[src/rtl/kbms_pkg.sv]
// Shared types for the keyboard/mouse event arbiter: event width, source ids,
// capture FSM states and the output event record.
package kbms_pkg;
  localparam int EV_W = 16;

  typedef enum logic {SRC_KB = 1'b0, SRC_MS = 1'b1} src_e;

  typedef enum logic {CAP_IDLE = 1'b0, CAP_DRAIN = 1'b1} cap_state_e;

  typedef struct packed {
    logic            is_mouse;
    logic [EV_W-1:0] data;
  } event_t;
endpackage

[src/rtl/kbms_event_arbiter_fifo.sv]
// ev_fifo: synchronous event FIFO, zero-latency read head, pointers carry a wrap bit.
// A push into a full FIFO is accepted only with a same-cycle pop; ovwr replaces the newest entry.
module ev_fifo #(
  parameter int DEPTH = 4,
  parameter int W     = 16
) (
  input  logic                     clk,
  input  logic                     rst_n,
  input  logic                     push,
  input  logic                     ovwr,
  input  logic [W-1:0]             din,
  input  logic                     pop,
  output logic [W-1:0]             dout,
  output logic                     full,
  output logic                     empty,
  output logic [$clog2(DEPTH):0]   level
);
  localparam int AW = $clog2(DEPTH);

  logic [W-1:0]  mem [DEPTH];
  logic [AW:0]   wr_ptr;
  logic [AW:0]   rd_ptr;
  logic [AW-1:0] tail_idx;
  logic          do_push;
  logic          do_pop;
  logic          do_ovwr;

  assign empty    = (wr_ptr == rd_ptr);
  assign full     = (wr_ptr[AW] != rd_ptr[AW]) && (wr_ptr[AW-1:0] == rd_ptr[AW-1:0]);
  assign level    = wr_ptr - rd_ptr;
  assign dout     = mem[rd_ptr[AW-1:0]];
  assign tail_idx = wr_ptr[AW-1:0] - AW'(1);

  assign do_pop  = pop && !empty;
  assign do_push = push && (!full || do_pop);
  // Overwrite only applies when the normal push path cannot take the word.
  assign do_ovwr = ovwr && full && !do_pop;

  always_ff @(posedge clk or negedge rst_n) begin
    if (!rst_n) begin
      wr_ptr <= '0;
      rd_ptr <= '0;
    end else begin
      if (do_push) wr_ptr <= wr_ptr + (AW+1)'(1);
      if (do_pop)  rd_ptr <= rd_ptr + (AW+1)'(1);
    end
  end

  always_ff @(posedge clk) begin
    if (do_push)      mem[wr_ptr[AW-1:0]] <= din;
    else if (do_ovwr) mem[tail_idx]       <= din;
  end
endmodule

[src/rtl/kbms_event_arbiter.sv]
// Drains the link receiver into kb/ms FIFOs and round-robins them onto one registered event stream;
// capture-to-ev_valid is one edge, output holds under !ev_ready. MOUSE_COALESCE_EN: full mouse FIFO overwrites newest.
module kbms_event_arbiter
  import kbms_pkg::*;
#(
  parameter int KB_DEPTH = 4,
  parameter int MS_DEPTH = 4
) (
  input  logic                        clk,
  input  logic                        rst_n,
  input  logic                        rx_data_ready,
  input  logic                        rx_is_mouse,
  input  logic [15:0]                 rx_data,
  output logic                        rx_retrieved,
  output logic                        ev_valid,
  output logic                        ev_is_mouse,
  output logic [15:0]                 ev_data,
  input  logic                        ev_ready,
  output logic [$clog2(KB_DEPTH):0]   kb_level,
  output logic [$clog2(MS_DEPTH):0]   ms_level,
  output logic                        ovf_kb,
  output logic                        ovf_ms,
  input  logic                        ovf_clr
);
  cap_state_e cap_state, cap_next;
  logic       cap;
  src_e       last_grant;
  event_t     ev_q;

  logic            kb_push, ms_push, kb_pop, ms_pop, ms_ovwr;
  logic            kb_full, kb_empty, ms_full, ms_empty;
  logic            kb_drop, ms_drop, load_en, take_kb, take_ms;
  logic [EV_W-1:0] kb_dout, ms_dout;

  always_ff @(posedge clk or negedge rst_n) begin
    if (!rst_n) cap_state <= CAP_IDLE;
    else        cap_state <= cap_next;
  end

  // DRAIN gives the receiver one cycle to clear data_ready after the acknowledge.
  always_comb begin
    cap_next = cap_state;
    cap      = 1'b0;
    case (cap_state)
      CAP_IDLE: begin
        if (rx_data_ready) begin
          cap      = 1'b1;
          cap_next = CAP_DRAIN;
        end
      end
      CAP_DRAIN: cap_next = CAP_IDLE;
      default:   cap_next = CAP_IDLE;
    endcase
  end

  assign rx_retrieved = (cap_state == CAP_DRAIN);
  assign kb_push      = cap && !rx_is_mouse;
  assign ms_push      = cap &&  rx_is_mouse;

  assign load_en = !ev_valid || ev_ready;
  assign take_kb = !kb_empty && (ms_empty || last_grant == SRC_MS);
  assign take_ms = !ms_empty && !take_kb;
  assign kb_pop  = load_en && take_kb;
  assign ms_pop  = load_en && take_ms;

  assign kb_drop = kb_push && kb_full && !kb_pop;
`ifdef MOUSE_COALESCE_EN
  assign ms_ovwr = ms_push && ms_full && !ms_pop;
  assign ms_drop = 1'b0;
`else
  assign ms_ovwr = 1'b0;
  assign ms_drop = ms_push && ms_full && !ms_pop;
`endif

  ev_fifo #(.DEPTH(KB_DEPTH), .W(EV_W)) u_kb_fifo (
    .clk(clk), .rst_n(rst_n), .push(kb_push), .ovwr(1'b0), .din(rx_data),
    .pop(kb_pop), .dout(kb_dout), .full(kb_full), .empty(kb_empty), .level(kb_level)
  );

  ev_fifo #(.DEPTH(MS_DEPTH), .W(EV_W)) u_ms_fifo (
    .clk(clk), .rst_n(rst_n), .push(ms_push), .ovwr(ms_ovwr), .din(rx_data),
    .pop(ms_pop), .dout(ms_dout), .full(ms_full), .empty(ms_empty), .level(ms_level)
  );

  always_ff @(posedge clk or negedge rst_n) begin
    if (!rst_n) begin
      ev_valid   <= 1'b0;
      ev_q       <= '0;
      last_grant <= SRC_MS;
    end else if (load_en) begin
      ev_valid <= kb_pop || ms_pop;
      if (kb_pop) begin
        ev_q       <= '{is_mouse: 1'b0, data: kb_dout};
        last_grant <= SRC_KB;
      end else if (ms_pop) begin
        ev_q       <= '{is_mouse: 1'b1, data: ms_dout};
        last_grant <= SRC_MS;
      end
    end
  end

  assign ev_is_mouse = ev_q.is_mouse;
  assign ev_data     = ev_q.data;

  // A set in the same cycle as ovf_clr wins.
  always_ff @(posedge clk or negedge rst_n) begin
    if (!rst_n) begin
      ovf_kb <= 1'b0;
      ovf_ms <= 1'b0;
    end else begin
      if (kb_drop)      ovf_kb <= 1'b1;
      else if (ovf_clr) ovf_kb <= 1'b0;
      if (ms_drop)      ovf_ms <= 1'b1;
      else if (ovf_clr) ovf_ms <= 1'b0;
    end
  end
endmodule

[config.mk]
export PLATFORM = ihp-sg13g2
export DESIGN_NAME = kbms_event_arbiter
export DESIGN_NICKNAME = d
export VERILOG_FILES = /design/src/rtl/kbms_pkg.sv /design/src/rtl/kbms_event_arbiter_fifo.sv /design/src/rtl/kbms_event_arbiter.sv
export SDC_FILE = /design/constraint.sdc
export NUM_CORES = 1
export LEC_CHECK = 0
export BUFFER_PORTS_ARGS = -buffer_cell sg13g2_buf_4
export CORE_AREA = 18 18 171 189
export CTS_CLUSTER_SIZE = 7
export DETAILED_ROUTE_END_ITERATION = 6
export DIE_AREA = 0 0 189 207
export PLACE_DENSITY = 0.85
export SLEW_MARGIN = 5
export SYNTH_ARGS = -nofsm -noshare
export SYNTH_HDL_FRONTEND = slang
export SYNTH_SLANG_ARGS = --single-unit
[constraint.sdc]
create_clock -name clk -period 1.4 [get_ports clk]
set_clock_uncertainty 0.15 [all_clocks]
set_input_delay 0.07 -clock clk [delete_from_list [all_inputs] [get_ports clk]]
set_output_delay 0.07 -clock clk [all_outputs]
set_load 0.005 [all_outputs]
## Yosys cells after proc, flatten, opt, wreduce, memory -nomap -nowiden

Memories as Yosys holds them, arrays and structs flattened.
Index checks and enable logic that the tools add are counted.

- Add/sub/neg operators: 6
- Equality and inequality tests: 6
- Muxes and demuxes: 14
- Bitwise gates (word level): 1
- Reduce and logical (&&, ||, !) cells: 34

Operator list:

| cell | number |
|---|---|
| 2-to-1 mux 17 bit | 2 |
| logical AND 1 bit | 16 |
| adder 3 x 1 -> 3 bit (second input constant) | 4 |
| 2-to-1 mux 1 bit | 11 |
| logical NOT 1 bit | 9 |
| == test 3 bit | 2 |
| nonzero test 2 bit | 3 |
| subtractor 3 bit | 2 |
| logical OR 1 bit | 5 |
| == test 2 bit | 2 |
| != test 1 bit | 2 |
| one-hot mux 1 bit (2 select lines) | 1 |
| AND reduction 2 bit | 1 |
| inverter 1 bit | 1 |

- Bits in registers: 34
- Bits in writable memories: 128
- Input bits: 22
- Output and inout bits: 27
- Logic and storage cells: 74
- Memories: 2

Memory list:

| name | words | width | rd ports | clocked after Yosys merged registers in | write ports | line | text |
|---|---|---|---|---|---|---|---|
| u_kb_fifo.mem | 4 | 16 | 1 | 0 | 1 | kbms_event_arbiter_fifo.sv:20 | `logic [W-1:0] mem [DEPTH];` |
| u_ms_fifo.mem | 4 | 16 | 1 | 0 | 1 | kbms_event_arbiter_fifo.sv:20 |  |

## Depth between registers and ports, before layout

Gate-level depths: netlist of run 1.

- Depth after elaboration: 11
- Depth in mapped cells: 9
- Depth with buffers taken out: 5

## Modules after synthesis

From an unflattened synthesis of run 1, not the netlist that was laid out.

- Cells, all modules: 529
- Area, all modules: 13901.3 µm²

Modules (own cells, without submodules):

| module | instances | cells an instance | area an instance (µm²) |
|---|---|---|---|
| ev_fifo | 2 | 206 | 5938.5 |
| kbms_event_arbiter | 1 | 117 | 2024.3 |

## Worst setup path after synthesis of run 1

No wires, ideal clock.

- Path type: register -> register
- From: register u_ms_fifo.wr_ptr[1]
- To: memory u_kb_fifo.mem[3][0]
- Setup time: 0.122 ns
- Arrival: 1.171 ns
- Data required time: 1.128 ns
- Slack: -0.043 ns
- Cell stages (with the launch flop): 10
- Path buffers: 4
- Period minus slack after synthesis: 1.443 ns
- Cells stage by stage: dfrbpq_1 -> buf_4 -> xor2_1 -> or4_1 -> nand4_1 -> buf_2 -> nand4_1 -> buf_4 -> buf_16 -> mux2_1

- Cells in the longest elaborated chain, start to end: 9

Ends and longest elaborated chain:

| what | line | text |
|---|---|---|
| start, declared | kbms_event_arbiter_fifo.sv:21 | `logic [AW:0] wr_ptr;` |
| start signal, assigned | kbms_event_arbiter_fifo.sv:44 | `if (do_push) wr_ptr <= wr_ptr + (AW+1)'(1);` |
| == test 3 bit | kbms_event_arbiter_fifo.sv:28 | `assign empty = (wr_ptr == rd_ptr);` |
| logical OR 1 bit | kbms_event_arbiter.sv:61 | `assign take_kb = !kb_empty && (ms_empty \|\| last_grant == SRC_MS);` |
| logical AND 1 bit | kbms_event_arbiter.sv:61 |  |
| logical AND 1 bit | kbms_event_arbiter.sv:63 | `assign kb_pop = load_en && take_kb;` |
| logical AND 1 bit | kbms_event_arbiter_fifo.sv:34 | `assign do_pop = pop && !empty;` |
| logical OR 1 bit | kbms_event_arbiter_fifo.sv:35 | `assign do_push = push && (!full \|\| do_pop);` |
| logical AND 1 bit | kbms_event_arbiter_fifo.sv:35 |  |
| 2-to-1 mux 1 bit | kbms_event_arbiter_fifo.sv:50 | `if (do_push) mem[wr_ptr[AW-1:0]] <= din;` |
| 2-to-1 mux 1 bit (not written as such) | kbms_event_arbiter_fifo.sv:50 |  |
| end, declared | kbms_event_arbiter_fifo.sv:20 |  |

No other way between the ends.

## Worst setup path after layout of run 1

- From: register u_kb_fifo.rd_ptr[2]
- To: memory u_ms_fifo.mem[2][6]

- Cells in the longest elaborated chain, start to end: 11

Ends and longest elaborated chain:

| what | line | text |
|---|---|---|
| start, declared | kbms_event_arbiter_fifo.sv:22 | `logic [AW:0] rd_ptr;` |
| start signal, assigned | kbms_event_arbiter_fifo.sv:45 | `if (do_pop) rd_ptr <= rd_ptr + (AW+1)'(1);` |
| == test 3 bit | kbms_event_arbiter_fifo.sv:28 |  |
| logical NOT 1 bit | kbms_event_arbiter.sv:61 |  |
| logical AND 1 bit | kbms_event_arbiter.sv:61 |  |
| logical NOT 1 bit | kbms_event_arbiter.sv:62 | `assign take_ms = !ms_empty && !take_kb;` |
| logical AND 1 bit | kbms_event_arbiter.sv:62 |  |
| logical AND 1 bit | kbms_event_arbiter.sv:64 | `assign ms_pop = load_en && take_ms;` |
| logical AND 1 bit | kbms_event_arbiter_fifo.sv:34 |  |
| logical OR 1 bit | kbms_event_arbiter_fifo.sv:35 |  |
| logical AND 1 bit | kbms_event_arbiter_fifo.sv:35 |  |
| 2-to-1 mux 1 bit | kbms_event_arbiter_fifo.sv:50 |  |
| 2-to-1 mux 1 bit (not written as such) | kbms_event_arbiter_fifo.sv:50 |  |
| end, declared | kbms_event_arbiter_fifo.sv:20 |  |

No other way between the ends.

==> impl_metrics.py, run 1 <==
metrics = {
    "flow_run": {
        "drv_cap": 0,
    },
    "cts": {
        "path_clk_slew_ns": 0.03,
        "clock-root-buffer": "buf_8",
        "clock_latency_ns": 0.37,
        "cts_max_level": 5,
        "cts_tree": "built",
        "cts.sinks": 162,
        "clock_path_buffers": 3,
        "numCtsBuffers": 49,
        "holdBufCountCts": 22,
    },
    "placement": {
        "place_area_um2": 15460,
        "finalWeightedCongestion": 0.5131,
        "portBuffers": 48,
        "dpl.hpwl_mm": 17.31,
    },
    "power_and_ir_drop": {
        "ir_worst_vdd_uv": 11270,
        "leakage_nw": 674.7,
        "power_frac_comb_pct": 32.1,
        "powerDensity_nw_per_um2": 1229,
        "p_sw_mw": 5.536,
        "p_seq_share_pct": 45.7,
        "power_frac_clock_pct": 22.2,
        "p_int_mw": 17.12,
        "swShare_pct": 24.44,
    },
    "status": {
        "violations": "negative hold slack, max-fanout violations, negative setup slack",
        "status": "complete, but fails checks",
    },
    "grt": {
        "grt_pass1_wl_mm": 42.15,
        "grt_remaining_overflow": 0,
        "grt_util_all_layers_pct": 9.570,
        "grt_start_max_net_pins": 17,
        "grt_pass1_vias": 5591,
        "top_usage_layer": "Metal2",
        "grt.metal2_usage_pct": 25.47,
        "gr-usage-metal4_pct": 0.6647,
        "antenna_found_initial": 0,
        "grt_util_metal3_pct": 13.75,
    },
    "final_layout": {
        "fin_area_um2": 18430,
        "nNetsFinal": 861,
        "drive_gt1_share_pct": 24.20,
        "antennaDiodeCount": 0,
        "final_util_pct": 70.97,
        "area_growth_pct": 35.49,
    },
    "die": {
        "initial_core_util_pct": 52.38,
        "dieHeight_um": 207,
        "rows": 45,
        "taps": 0,
        "core_area_um2": 25960,
        "die_x_um": 189,
        "boundaryPins": 49,
        "dieArea_um2": 39120,
    },
    "timing": {
        "final_max_slew_viol_count": 0,
        "tightest_slew_ns": 0.3163,
        "grt_setup_unrepaired": "yes",
        "fin_crit_ns": 1.595,
        "hold_ws_ns": -0.05094,
        "finalWorstSetupSlack_ns": -0.1945,
        "period_share_pct": 113.9,
        "max_slew_margin_pct": 87.39,
        "final-hold-violation-count": 3,
        "drv_fanout": 1,
        "fmax_mhz": 627.1,
        "setup_viol": 154,
    },
    "yosys": {
        "syn_area_um2": 13600,
        "yosysUniqueCellTypes": 28,
        "synth_area_leaders": "dfrbpq_1 58%, mux2_1 17%, mux4_1 9.0%, buf_1 1.4%, xnor2_1 1.4%",
        "synth-seq-area-share_pct": 58.35,
        "synth-seq-cells": 162,
        "synth.most_common_cell": "dfrbpq_1",
        "synth_ff_type": "dfrbpq_1",
        "ys_warn_count": 1,
        "synth_top_area_share_pct": 58.35,
        "synth_common_cells": "162 x dfrbpq_1, 128 x mux2_1, 32 x mux4_1, 26 x buf_1, 24 x inv_1",
        "synth_cells": 523,
        "synth_largest_area_cell": "dfrbpq_1",
        "syn_avg_cell_area_um2": 26.01,
    },
    "setup_path": {
        "required_ns": 1.49,
        "path_cells": "xor2_1 -> or3_1 -> a21oi_2 -> o21ai_1 -> buf_4 -> buf_2 -> mux2_1",
        "critical-path-max-stage-delay_ns": 0.20,
        "path_class": "reg2reg",
        "cp.arrival_ns": 1.69,
        "crit_family": "compound AO/OA/AOI/OAI gates",
        "path_buf_inv": 2,
        "cp-start-kind": "register",
        "crit_fanout": 5,
        "cp_slowest_cell": "dfrbpq_2",
        "end_kind": "register",
    },
    "routing": {
        "dr.pass1.iters": 4,
        "via_per_inst": 6.480,
        "route.detailed.wl_per_inst_um": 36.91,
        "dr_total_vias": 5437,
        "drt-total-wl_mm": 30.96,
        "antenna_left": 0,
        "drc_errors": 0,
        "dr.first_iter.drc_count": 397,
    },
    "worst_hold_path": {
        "hp-class": "in2reg",
    },
}
through the flow:
stage               worst slack [ns]  instances  hold slack [ns]  power (mW)  setup TNS, ns
floorplan                   -0.02208        650          0.01701       13.92        -0.6633
global placement            -0.04075        728           0.1047       15.75        -0.7720
detailed placement          -0.08716        728           0.1088       16.01         -5.863
CTS                         -0.07291        827         -0.04037       21.57         -3.560
global route                 -0.2593        839         -0.05605       23.43         -24.81
finish                       -0.1945        839         -0.05094       22.65         -17.04
path summary, 6_finish.rpt:
path | start | end | slack [ns] | depth (start not counted)
worst max register to register | u_kb_fifo.rd_ptr[2] | u_ms_fifo.mem[2][6] | -0.19 | 7
worst min register to register | ovf_ms | ovf_ms | 0.15 | 2
worst min-delay path | rx_is_mouse | u_kb_fifo.wr_ptr[0] | -0.05 | 5
min in group asynchronous | rst_n | ev_valid | 0.15 | 2
max in group asynchronous | rst_n | ev_data[14] | 0.57 | 3
worst max-delay path | u_kb_fifo.rd_ptr[2] | u_ms_fifo.mem[2][6] | -0.19 | 7
state kept, by name, summed over array words and instances (netlist names), 3 cells and up:
signal and flops:
ev_data 16, u_kb_fifo.mem 64, u_kb_fifo.rd_ptr 3, u_kb_fifo.wr_ptr 3, u_ms_fifo.mem 64, u_ms_fifo.rd_ptr 3
u_ms_fifo.wr_ptr 3
per-layer routing:
metal,vias up,wire (µm)
Metal1,2526,-
Metal2,2663,16870
Metal5,-,0
Metal4,0,2045
Metal3,248,12050
placed cells by master, fill, tap and decap left out:
cell type	instances
nor2_2	4
and2_1	1
dlygate4sd3_1	22
dfrbpq_2	8
nor2b_2	4
nand2_2	6
or3_1	2
nand3_1	6
tiehi	128
buf_16	29
buf_1	48
nand2_1	14
nor2b_1	4
a221oi_1	6
inv_1	24
buf_4	59
a22oi_1	11
nor3_2	2
mux4_1	32
buf_2	23
a21o_1	1
nor3_1	5
a21oi_1	3
dfrbpq_1	154
inv_2	1
mux2_1	128
a21o_2	1
nand4_1	5
nand2b_1	10
a21oi_2	5
inv_4	1
or4_1	1
buf_8	60
o21ai_1	10
xor2_1	8
xnor2_1	13
power groups by stage:
stage	Clock, mW	Combinational [mW]	Sequential, mW
6_report	5.03	7.27	10.3
5_1_grt	5.22	7.71	10.5
4_1_cts	4.94	6.39	10.2
3_5_place_dp	0	5.77	10.2
3_3_place_gp	0	5.60	10.1
2_1_floorplan	0	4.01	9.91
cell type report:
class                      instances  area [µm²]
tie                              128       929.0
sequential                       162        7951
multi-input combinational        282        4895
inverter                          24       137.9
timing repair buffer             192        2999
fill                             939        7537
clock inverter                     2       10.89
clock buffer                      49        1504
cells by family (layout without fill, tap and decap cells):
logic type | after synthesis | after routing | synth area share, %
muxes | 160 | 160 | 26.04
DFF | 162 | 162 | 58.35
other | 1 | 128 | 0.05336
buffers and inverters | 78 | 267 | 6.257
and+or+nand+nor | 64 | 64 | 4.109
AOI/OAI and AO/OA | 37 | 37 | 2.945
xor gates and xnor gates | 21 | 21 | 2.241
worst register-to-register path: stages (launching register included):
cell and delay, ns:
dfrbpq_2 0.20, xor2_1 0.19, or3_1 0.17, a21oi_2 0.12, o21ai_1 0.19, buf_4 0.18
buf_2 0.09, mux2_1 0.18
repair_timing:
item / 4_1_cts / 5_1_grt
gates cloned: 0 / 0
setup endpoints to repair: 147 / 157
endpoints found under the hold margin: 157 / 3
setup buffers: 27 / 19
resized for setup: 59 / 59
pin swaps: 15 / 32
No activity file was read; power rests on OpenSTA's default activity.
==> run 2, diff against run 1 <==
--- a/config.mk
+++ b/config.mk
@@ -5,12 +5,13 @@
 export SDC_FILE = /design/constraint.sdc
 export NUM_CORES = 1
 export LEC_CHECK = 0
+export ABC_CLOCK_PERIOD_IN_PS = 1500
 export BUFFER_PORTS_ARGS = -buffer_cell sg13g2_buf_4
-export CORE_AREA = 18 18 171 189
+export CORE_AREA = 18 18 163 180
 export CTS_CLUSTER_SIZE = 7
 export DETAILED_ROUTE_END_ITERATION = 6
-export DIE_AREA = 0 0 189 207
-export PLACE_DENSITY = 0.85
+export DIE_AREA = 0 0 181 198
+export PLACE_DENSITY = 0.9
 export SLEW_MARGIN = 5
 export SYNTH_ARGS = -nofsm -noshare
 export SYNTH_HDL_FRONTEND = slang
==> constraint.sdc (replaced) <==
create_clock -name clk -period 1.5 [get_ports clk]
set_clock_uncertainty 0.15 [all_clocks]
set_input_delay 0.075 -clock clk [delete_from_list [all_inputs] [get_ports clk]]
set_output_delay 0.075 -clock clk [all_outputs]
set_load 0.005 [all_outputs]
==> impl_metrics.py, run 2 (synthesis gave the netlist of run 1 again) <==
metrics = {
    "setup_path": {
        "rrSetupSlack_ns": -0.03,
        "cp-start-kind": "register",
        "r2r-start": "u_kb_fifo.wr_ptr[0]",
        "required_ns": 1.27,
        "crit_fanout": 7,
        "reg2regPathDepth": 7,
        "r2r-end": "u_ms_fifo.mem[3][15]",
        "cp.arrival_ns": 1.33,
        "end_kind": "output port",
        "path_class": "reg2out",
    },
    "worst_hold_path": {
        "worstHoldStart": "rx_data_ready",
        "hp-class": "in2reg",
        "whs_path_depth": 3,
        "holdPathEnd": "rx_retrieved",
    },
    "final_layout": {
        "nNetsFinal": 833,
        "area_growth_pct": 29.40,
        "fin_area_um2": 17600,
        "antennaDiodeCount": 0,
        "fill_cells": 766,
        "final_cell_mix": "158 x dfrbpq_1, 128 x mux2_1, 128 x tiehi",
        "final_common_cell": "dfrbpq_1",
        "drive_gt1_share_pct": 19.85,
    },
    "timing": {
        "drv_fanout": 1,
        "grt_setup_unrepaired": "yes",
        "setup_viol": 27,
        "hold_ws_ns": 0.1232,
        "period_share_pct": 103.6,
        "max_slew_margin_pct": 84.75,
        "finalWorstSetupSlack_ns": -0.05394,
        "fmax_mhz": 643.5,
        "final-hold-violation-count": 0,
        "tightest_slew_ns": 0.3825,
        "fin_crit_ns": 1.554,
        "final_max_slew_viol_count": 0,
    },
    "cts": {
        "cts_max_level": 5,
        "clock_path_buffers": 3,
        "numCtsBuffers": 49,
        "clock-root-buffer": "buf_8",
        "cts.sinks": 162,
        "path_clk_slew_ns": 0.03,
        "cts_tree": "built",
        "clock_latency_ns": 0.37,
    },
    "status": {
        "status": "complete, but fails checks",
        "violations": "max-fanout violations, negative setup slack",
    },
    "placement": {
        "portBuffers": 48,
        "finalWeightedCongestion": 0.5234,
        "dp_slack_ns": -0.1270,
        "dpl.hpwl_mm": 17.42,
        "place_area_um2": 15290,
    },
    "routing": {
        "route.detailed.wl_per_inst_um": 32.17,
        "wl_metal3_mm": 10.80,
        "drt-total-wl_mm": 26.09,
        "dr.pass1.iters": 5,
        "dr_wl_metal4_um": 834,
        "antenna_left": 0,
        "dr_total_vias": 4977,
        "drc_errors": 0,
        "wirelength_metal2_mm": 14.40,
        "via_per_inst": 6.137,
        "dr.first_iter.drc_count": 301,
    },
    "die": {
        "dieHeight_um": 198,
        "rows": 42,
        "boundaryPins": 49,
        "taps": 0,
        "initial_core_util_pct": 59.29,
        "core_area_um2": 22940,
        "die_x_um": 181,
        "dieArea_um2": 35840,
    },
    "power_and_ir_drop": {
        "ir_worst_vdd_uv": 15010,
        "powerDensity_nw_per_um2": 1135,
        "leakage_nw": 517.6,
    },
    "grt": {
        "top_usage_layer": "Metal2",
        "grt_start_max_net_pins": 17,
        "grt_remaining_overflow": 0,
        "grt_pass1_wl_mm": 39.60,
        "antenna_found_initial": 0,
        "grt_util_metal3_pct": 14.33,
        "gr-usage-metal4_pct": 0,
        "grt.metal2_usage_pct": 26.10,
        "grt_util_all_layers_pct": 9.734,
        "grt_pass1_vias": 5301,
    },
    "flow_run": {
        "drv_cap": 0,
    },
}
run 2: area by class of cell:
type / instances / area [µm²] / share of cell area [%]
Tie cell: 128 / 929.0 / 5.278
Sequential cell: 162 / 7943 / 45.13
Inverter: 24 / 132.5 / 0.7526
Multi-Input combinational cell: 282 / 4848 / 27.55
Clock buffer: 49 / 1504 / 8.546
Timing Repair Buffer: 164 / 2232 / 12.68
Clock inverter: 2 / 10.89 / 0.06186
run 2: per-layer routing:
metal,vias up,part of all wire (%)
Metal5,-,0.19
Metal4,5,3.2
Metal3,145,41
Metal2,2365,55
Metal1,2462,-
run 2: critical path, cell delays in order (launching register included):
cell,delay (ns)
dfrbpq_2,0.20
buf_8,0.10
buf_16,0.09
nand2_2,0.08
nor2_2,0.10
o21ai_1,0.11
xnor2_1,0.15
buf_4,0.14
run 2: stage by stage:
step	utilization (%)	instances	setup TNS [ns]	power [mW]
finish	76.73	811	-0.4197	19.98
global route	76.73	811	-6.581	20.75
CTS	75.38	794	-0.02466	19.68
detailed placement	66.66	715	-5.860	14.79
global placement	66.66	715	-0.4072	14.50
floorplan	-	650	0	12.98
run 2: worst max-delay path by stage:
stage               depth (start not counted)                start             endpoint
finish                                      7  u_kb_fifo.rd_ptr[0]          kb_level[2]
CTS                                         7  u_kb_fifo.rd_ptr[0]          kb_level[2]
floorplan                                   9  u_ms_fifo.wr_ptr[1]  u_kb_fifo.mem[3][0]
global route                                7  u_kb_fifo.rd_ptr[0]          kb_level[2]
global placement                            7  u_ms_fifo.wr_ptr[1]  u_kb_fifo.mem[0][7]
detailed placement                          7  u_ms_fifo.wr_ptr[1]  u_kb_fifo.mem[0][7]
run 2: what timing repair did:
item | 4_1_cts | 5_1_grt
pin swaps | 5 | 18
hold buffers | 21 | 0
endpoints found under the hold margin | 147 | 0
endpoints found under the setup margin | 96 | 139
setup buffers | 7 | 17
resized for setup | 16 | 33
run 2: report_power, final:
part | internal (mW) | switching (mW)
clock network | 3.16 | 1.46
registers | 8.76 | 0.824
logic | 3.43 | 2.35
==> run 3, diff against run 2 <==
--- a/config.mk
+++ b/config.mk
@@ -7,12 +7,13 @@
 export LEC_CHECK = 0
 export ABC_CLOCK_PERIOD_IN_PS = 1500
 export BUFFER_PORTS_ARGS = -buffer_cell sg13g2_buf_4
-export CORE_AREA = 18 18 163 180
+export CORE_AREA = 18 18 165 182
 export CTS_CLUSTER_SIZE = 7
 export DETAILED_ROUTE_END_ITERATION = 6
-export DIE_AREA = 0 0 181 198
-export PLACE_DENSITY = 0.9
+export DIE_AREA = 0 0 183 200
+export PLACE_DENSITY = 0.89
 export SLEW_MARGIN = 5
 export SYNTH_ARGS = -nofsm -noshare
 export SYNTH_HDL_FRONTEND = slang
+export SYNTH_HIERARCHICAL = 1
 export SYNTH_SLANG_ARGS = --single-unit
==> impl_metrics.py, run 3 <==
metrics = {
    "die": {
        "boundaryPins": 49,
        "dieArea_um2": 36600,
        "taps": 0,
        "die_x_um": 183,
        "initial_core_util_pct": 58.42,
        "core_area_um2": 23800,
        "dieHeight_um": 200,
        "rows": 43,
    },
    "yosys": {
        "synth_common_cells": "162 x dfrbpq_1, 128 x mux2_1, 32 x mux4_1, 26 x inv_1, 26 x nand2_1",
        "synth-seq-cells": 162,
        "synth-seq-area-share_pct": 57.09,
        "synth_cells": 529,
        "synth.most_common_cell": "dfrbpq_1",
        "ys_warn_count": 5,
        "yosysUniqueCellTypes": 34,
        "synth_top_area_share_pct": 57.09,
        "synth_area_leaders": "dfrbpq_1 57%, mux2_1 17%, mux4_1 8.8%, buf_16 2.3%, xnor2_1 1.9%",
        "syn_avg_cell_area_um2": 26.28,
        "synth_ff_type": "dfrbpq_1",
        "synth_largest_area_cell": "dfrbpq_1",
        "syn_area_um2": 13900,
    },
    "grt": {
        "grt_pass1_vias": 5901,
        "grt_remaining_overflow": 0,
        "antenna_found_initial": 0,
        "grt_pass1_wl_mm": 48.59,
        "grt_start_max_net_pins": 17,
        "grt_util_all_layers_pct": 12.19,
    },
    "cts": {
        "clock_path_buffers": 3,
        "cts_tree": "built",
        "cts.sinks": 162,
        "clock_latency_ns": 0.37,
        "numCtsBuffers": 49,
        "clock-root-buffer": "buf_8",
        "path_clk_slew_ns": 0.03,
        "cts_max_level": 5,
    },
    "final_layout": {
        "fin_cells": 865,
        "final_cell_mix": "157 x dfrbpq_1, 128 x mux2_1, 128 x tiehi",
        "seq_area_um2": 7945,
        "nNetsFinal": 885,
        "drive_gt1_share_pct": 21.73,
        "fill_cells": 739,
        "final_common_cell": "dfrbpq_1",
        "area_growth_pct": 32.54,
        "antennaDiodeCount": 0,
        "multiInputGateArea_um2": 5106,
    },
    "timing": {
        "fmax_mhz": 482.2,
        "final-hold-violation-count": 0,
        "setup_viol": 154,
        "tightest_slew_ns": 0.4558,
        "drv_fanout": 1,
        "finalWorstSetupSlack_ns": -0.5740,
        "final_max_slew_viol_count": 0,
        "period_share_pct": 138.3,
        "grt_setup_unrepaired": "yes",
        "fin_crit_ns": 2.074,
        "max_slew_margin_pct": 81.82,
    },
    "routing": {
        "dr.pass1.iters": 5,
        "antenna_left": 0,
        "dr_total_vias": 5958,
        "drc_errors": 0,
        "dr.first_iter.drc_count": 532,
        "via_per_inst": 6.888,
        "drt-total-wl_mm": 36.02,
        "route.detailed.wl_per_inst_um": 41.65,
    },
    "setup_path": {
        "critical-path-max-stage-delay_ns": 0.22,
        "path_cells": "xnor2_1 -> nand2_2 -> nor2_2 -> buf_2 -> nor2_2 -> nor2_2 -> inv_1 -> nand4_1 -> buf_1 -> buf_2 -> nand3_1 -> o21ai_1 -> buf_2 -> buf_8 -> mux2_1",
        "cp-start-kind": "register",
        "path_buf_inv": 6,
        "cp_slowest_cell": "o21ai_1",
        "path_class": "reg2reg",
        "cp.arrival_ns": 2.17,
        "required_ns": 1.60,
        "crit_family": "buffers and inverters",
        "crit_fanout": 8,
        "end_kind": "register",
    },
    "placement": {
        "finalWeightedCongestion": 0.4688,
        "dpl.hpwl_mm": 17.86,
        "dp_cells": 760,
        "portBuffers": 48,
    },
    "status": {
        "violations": "max-fanout violations, negative setup slack",
        "status": "complete, but fails checks",
    },
    "power_and_ir_drop": {
        "power.total_mw": 22.35,
        "ir_worst_vdd_uv": 17430,
        "powerDensity_nw_per_um2": 1213,
        "leakage_nw": 542.3,
    },
    "flow_run": {
        "drv_cap": 0,
    },
    "worst_hold_path": {
        "hp-class": "in2reg",
    },
}
## run 3: worst paths after layout
| path | cells after the start | slack (ns) | end | from |
|---|---|---|---|---|
| max | 15 | -0.57 | u_ms_fifo/mem[1][8] | u_kb_fifo/rd_ptr[1] |
| min | 6 | 0.06 | ovf_ms | ev_ready |
| max reg2reg | 15 | -0.57 | u_ms_fifo/mem[1][8] | u_kb_fifo/rd_ptr[1] |
| min reg2reg | 1 | 0.13 | rx_retrieved | rx_retrieved |
| max in group asynchronous | 3 | 0.63 | ev_data[8] | rst_n |
| min in group asynchronous | 2 | 0.15 | u_ms_fifo/wr_ptr[2] | rst_n |
## run 3: timing repair
item                                    in CTS  in global routing
hold buffers                                23                  0
pin swaps                                   13                 15
setup buffers                               34                 17
endpoints found under the hold margin      142                  0
gates resized for setup                     37                 42
endpoints found under the setup margin     153                160
## run 3: where the power goes
part / internal, mW / switching, mW
clock network: 3.18 / 1.57
logic: 4.41 / 3.36
registers: 8.84 / 0.983
total: 16.4 / 5.92
## run 3: metal layers
layer	up-vias	routed length, µm	track usage, %
Metal1	2589	-	-
Metal2	2972	18980	33.67
Metal3	391	13520	16.38
Metal4	6	3501	1.010
Metal5	-	23	0
## run 3: tightest hold or removal path: stages
cell	delay, ns
buf_4	0.06
nand2b_1	0.10
nand2b_1	0.08
nor2_2	0.04
buf_1	0.08
o21ai_1	0.09
## run 3: cell families after synthesis
logic type,synth area share [%]
AND/OR/NAND/NOR,4.425
other,0.1566
multiplexers,25.76
XOR/XNOR,2.506
flip-flops,57.09
AO/OA/AOI/OAI,3.507
buffers and inverters,6.552
## run 3: cell type report
| class | instances | share of cell area (%) |
|---|---|---|
| sequential | 162 | 43.12 |
| inverter | 27 | 0.9847 |
| tie | 134 | 5.278 |
| multi-input combinational | 302 | 27.71 |
| clock buffer | 51 | 8.242 |
| timing repair buffer | 187 | 14.60 |
| clock inverter | 2 | 0.05908 |
## run 3: stage by stage
stage / TNS [ns] / cell area, µm² / worst slack, ns / hold WS, ns / util [%]
3_3_place_gp: -32.31 / 15750 / -0.3147 / 0.08557 / 66.19
5_1_grt: -77.19 / 18430 / -0.6747 / 0.04874 / 77.43
3_5_place_dp: -43.92 / 15750 / -0.4302 / 0.09323 / 66.19
6_report: -64.67 / 18430 / -0.5740 / 0.06192 / 77.43
2_1_floorplan: -41.76 / 14950 / -0.4614 / 0.005922 / -
4_1_cts: -44.10 / 18070 / -0.3989 / 0.01715 / 75.94
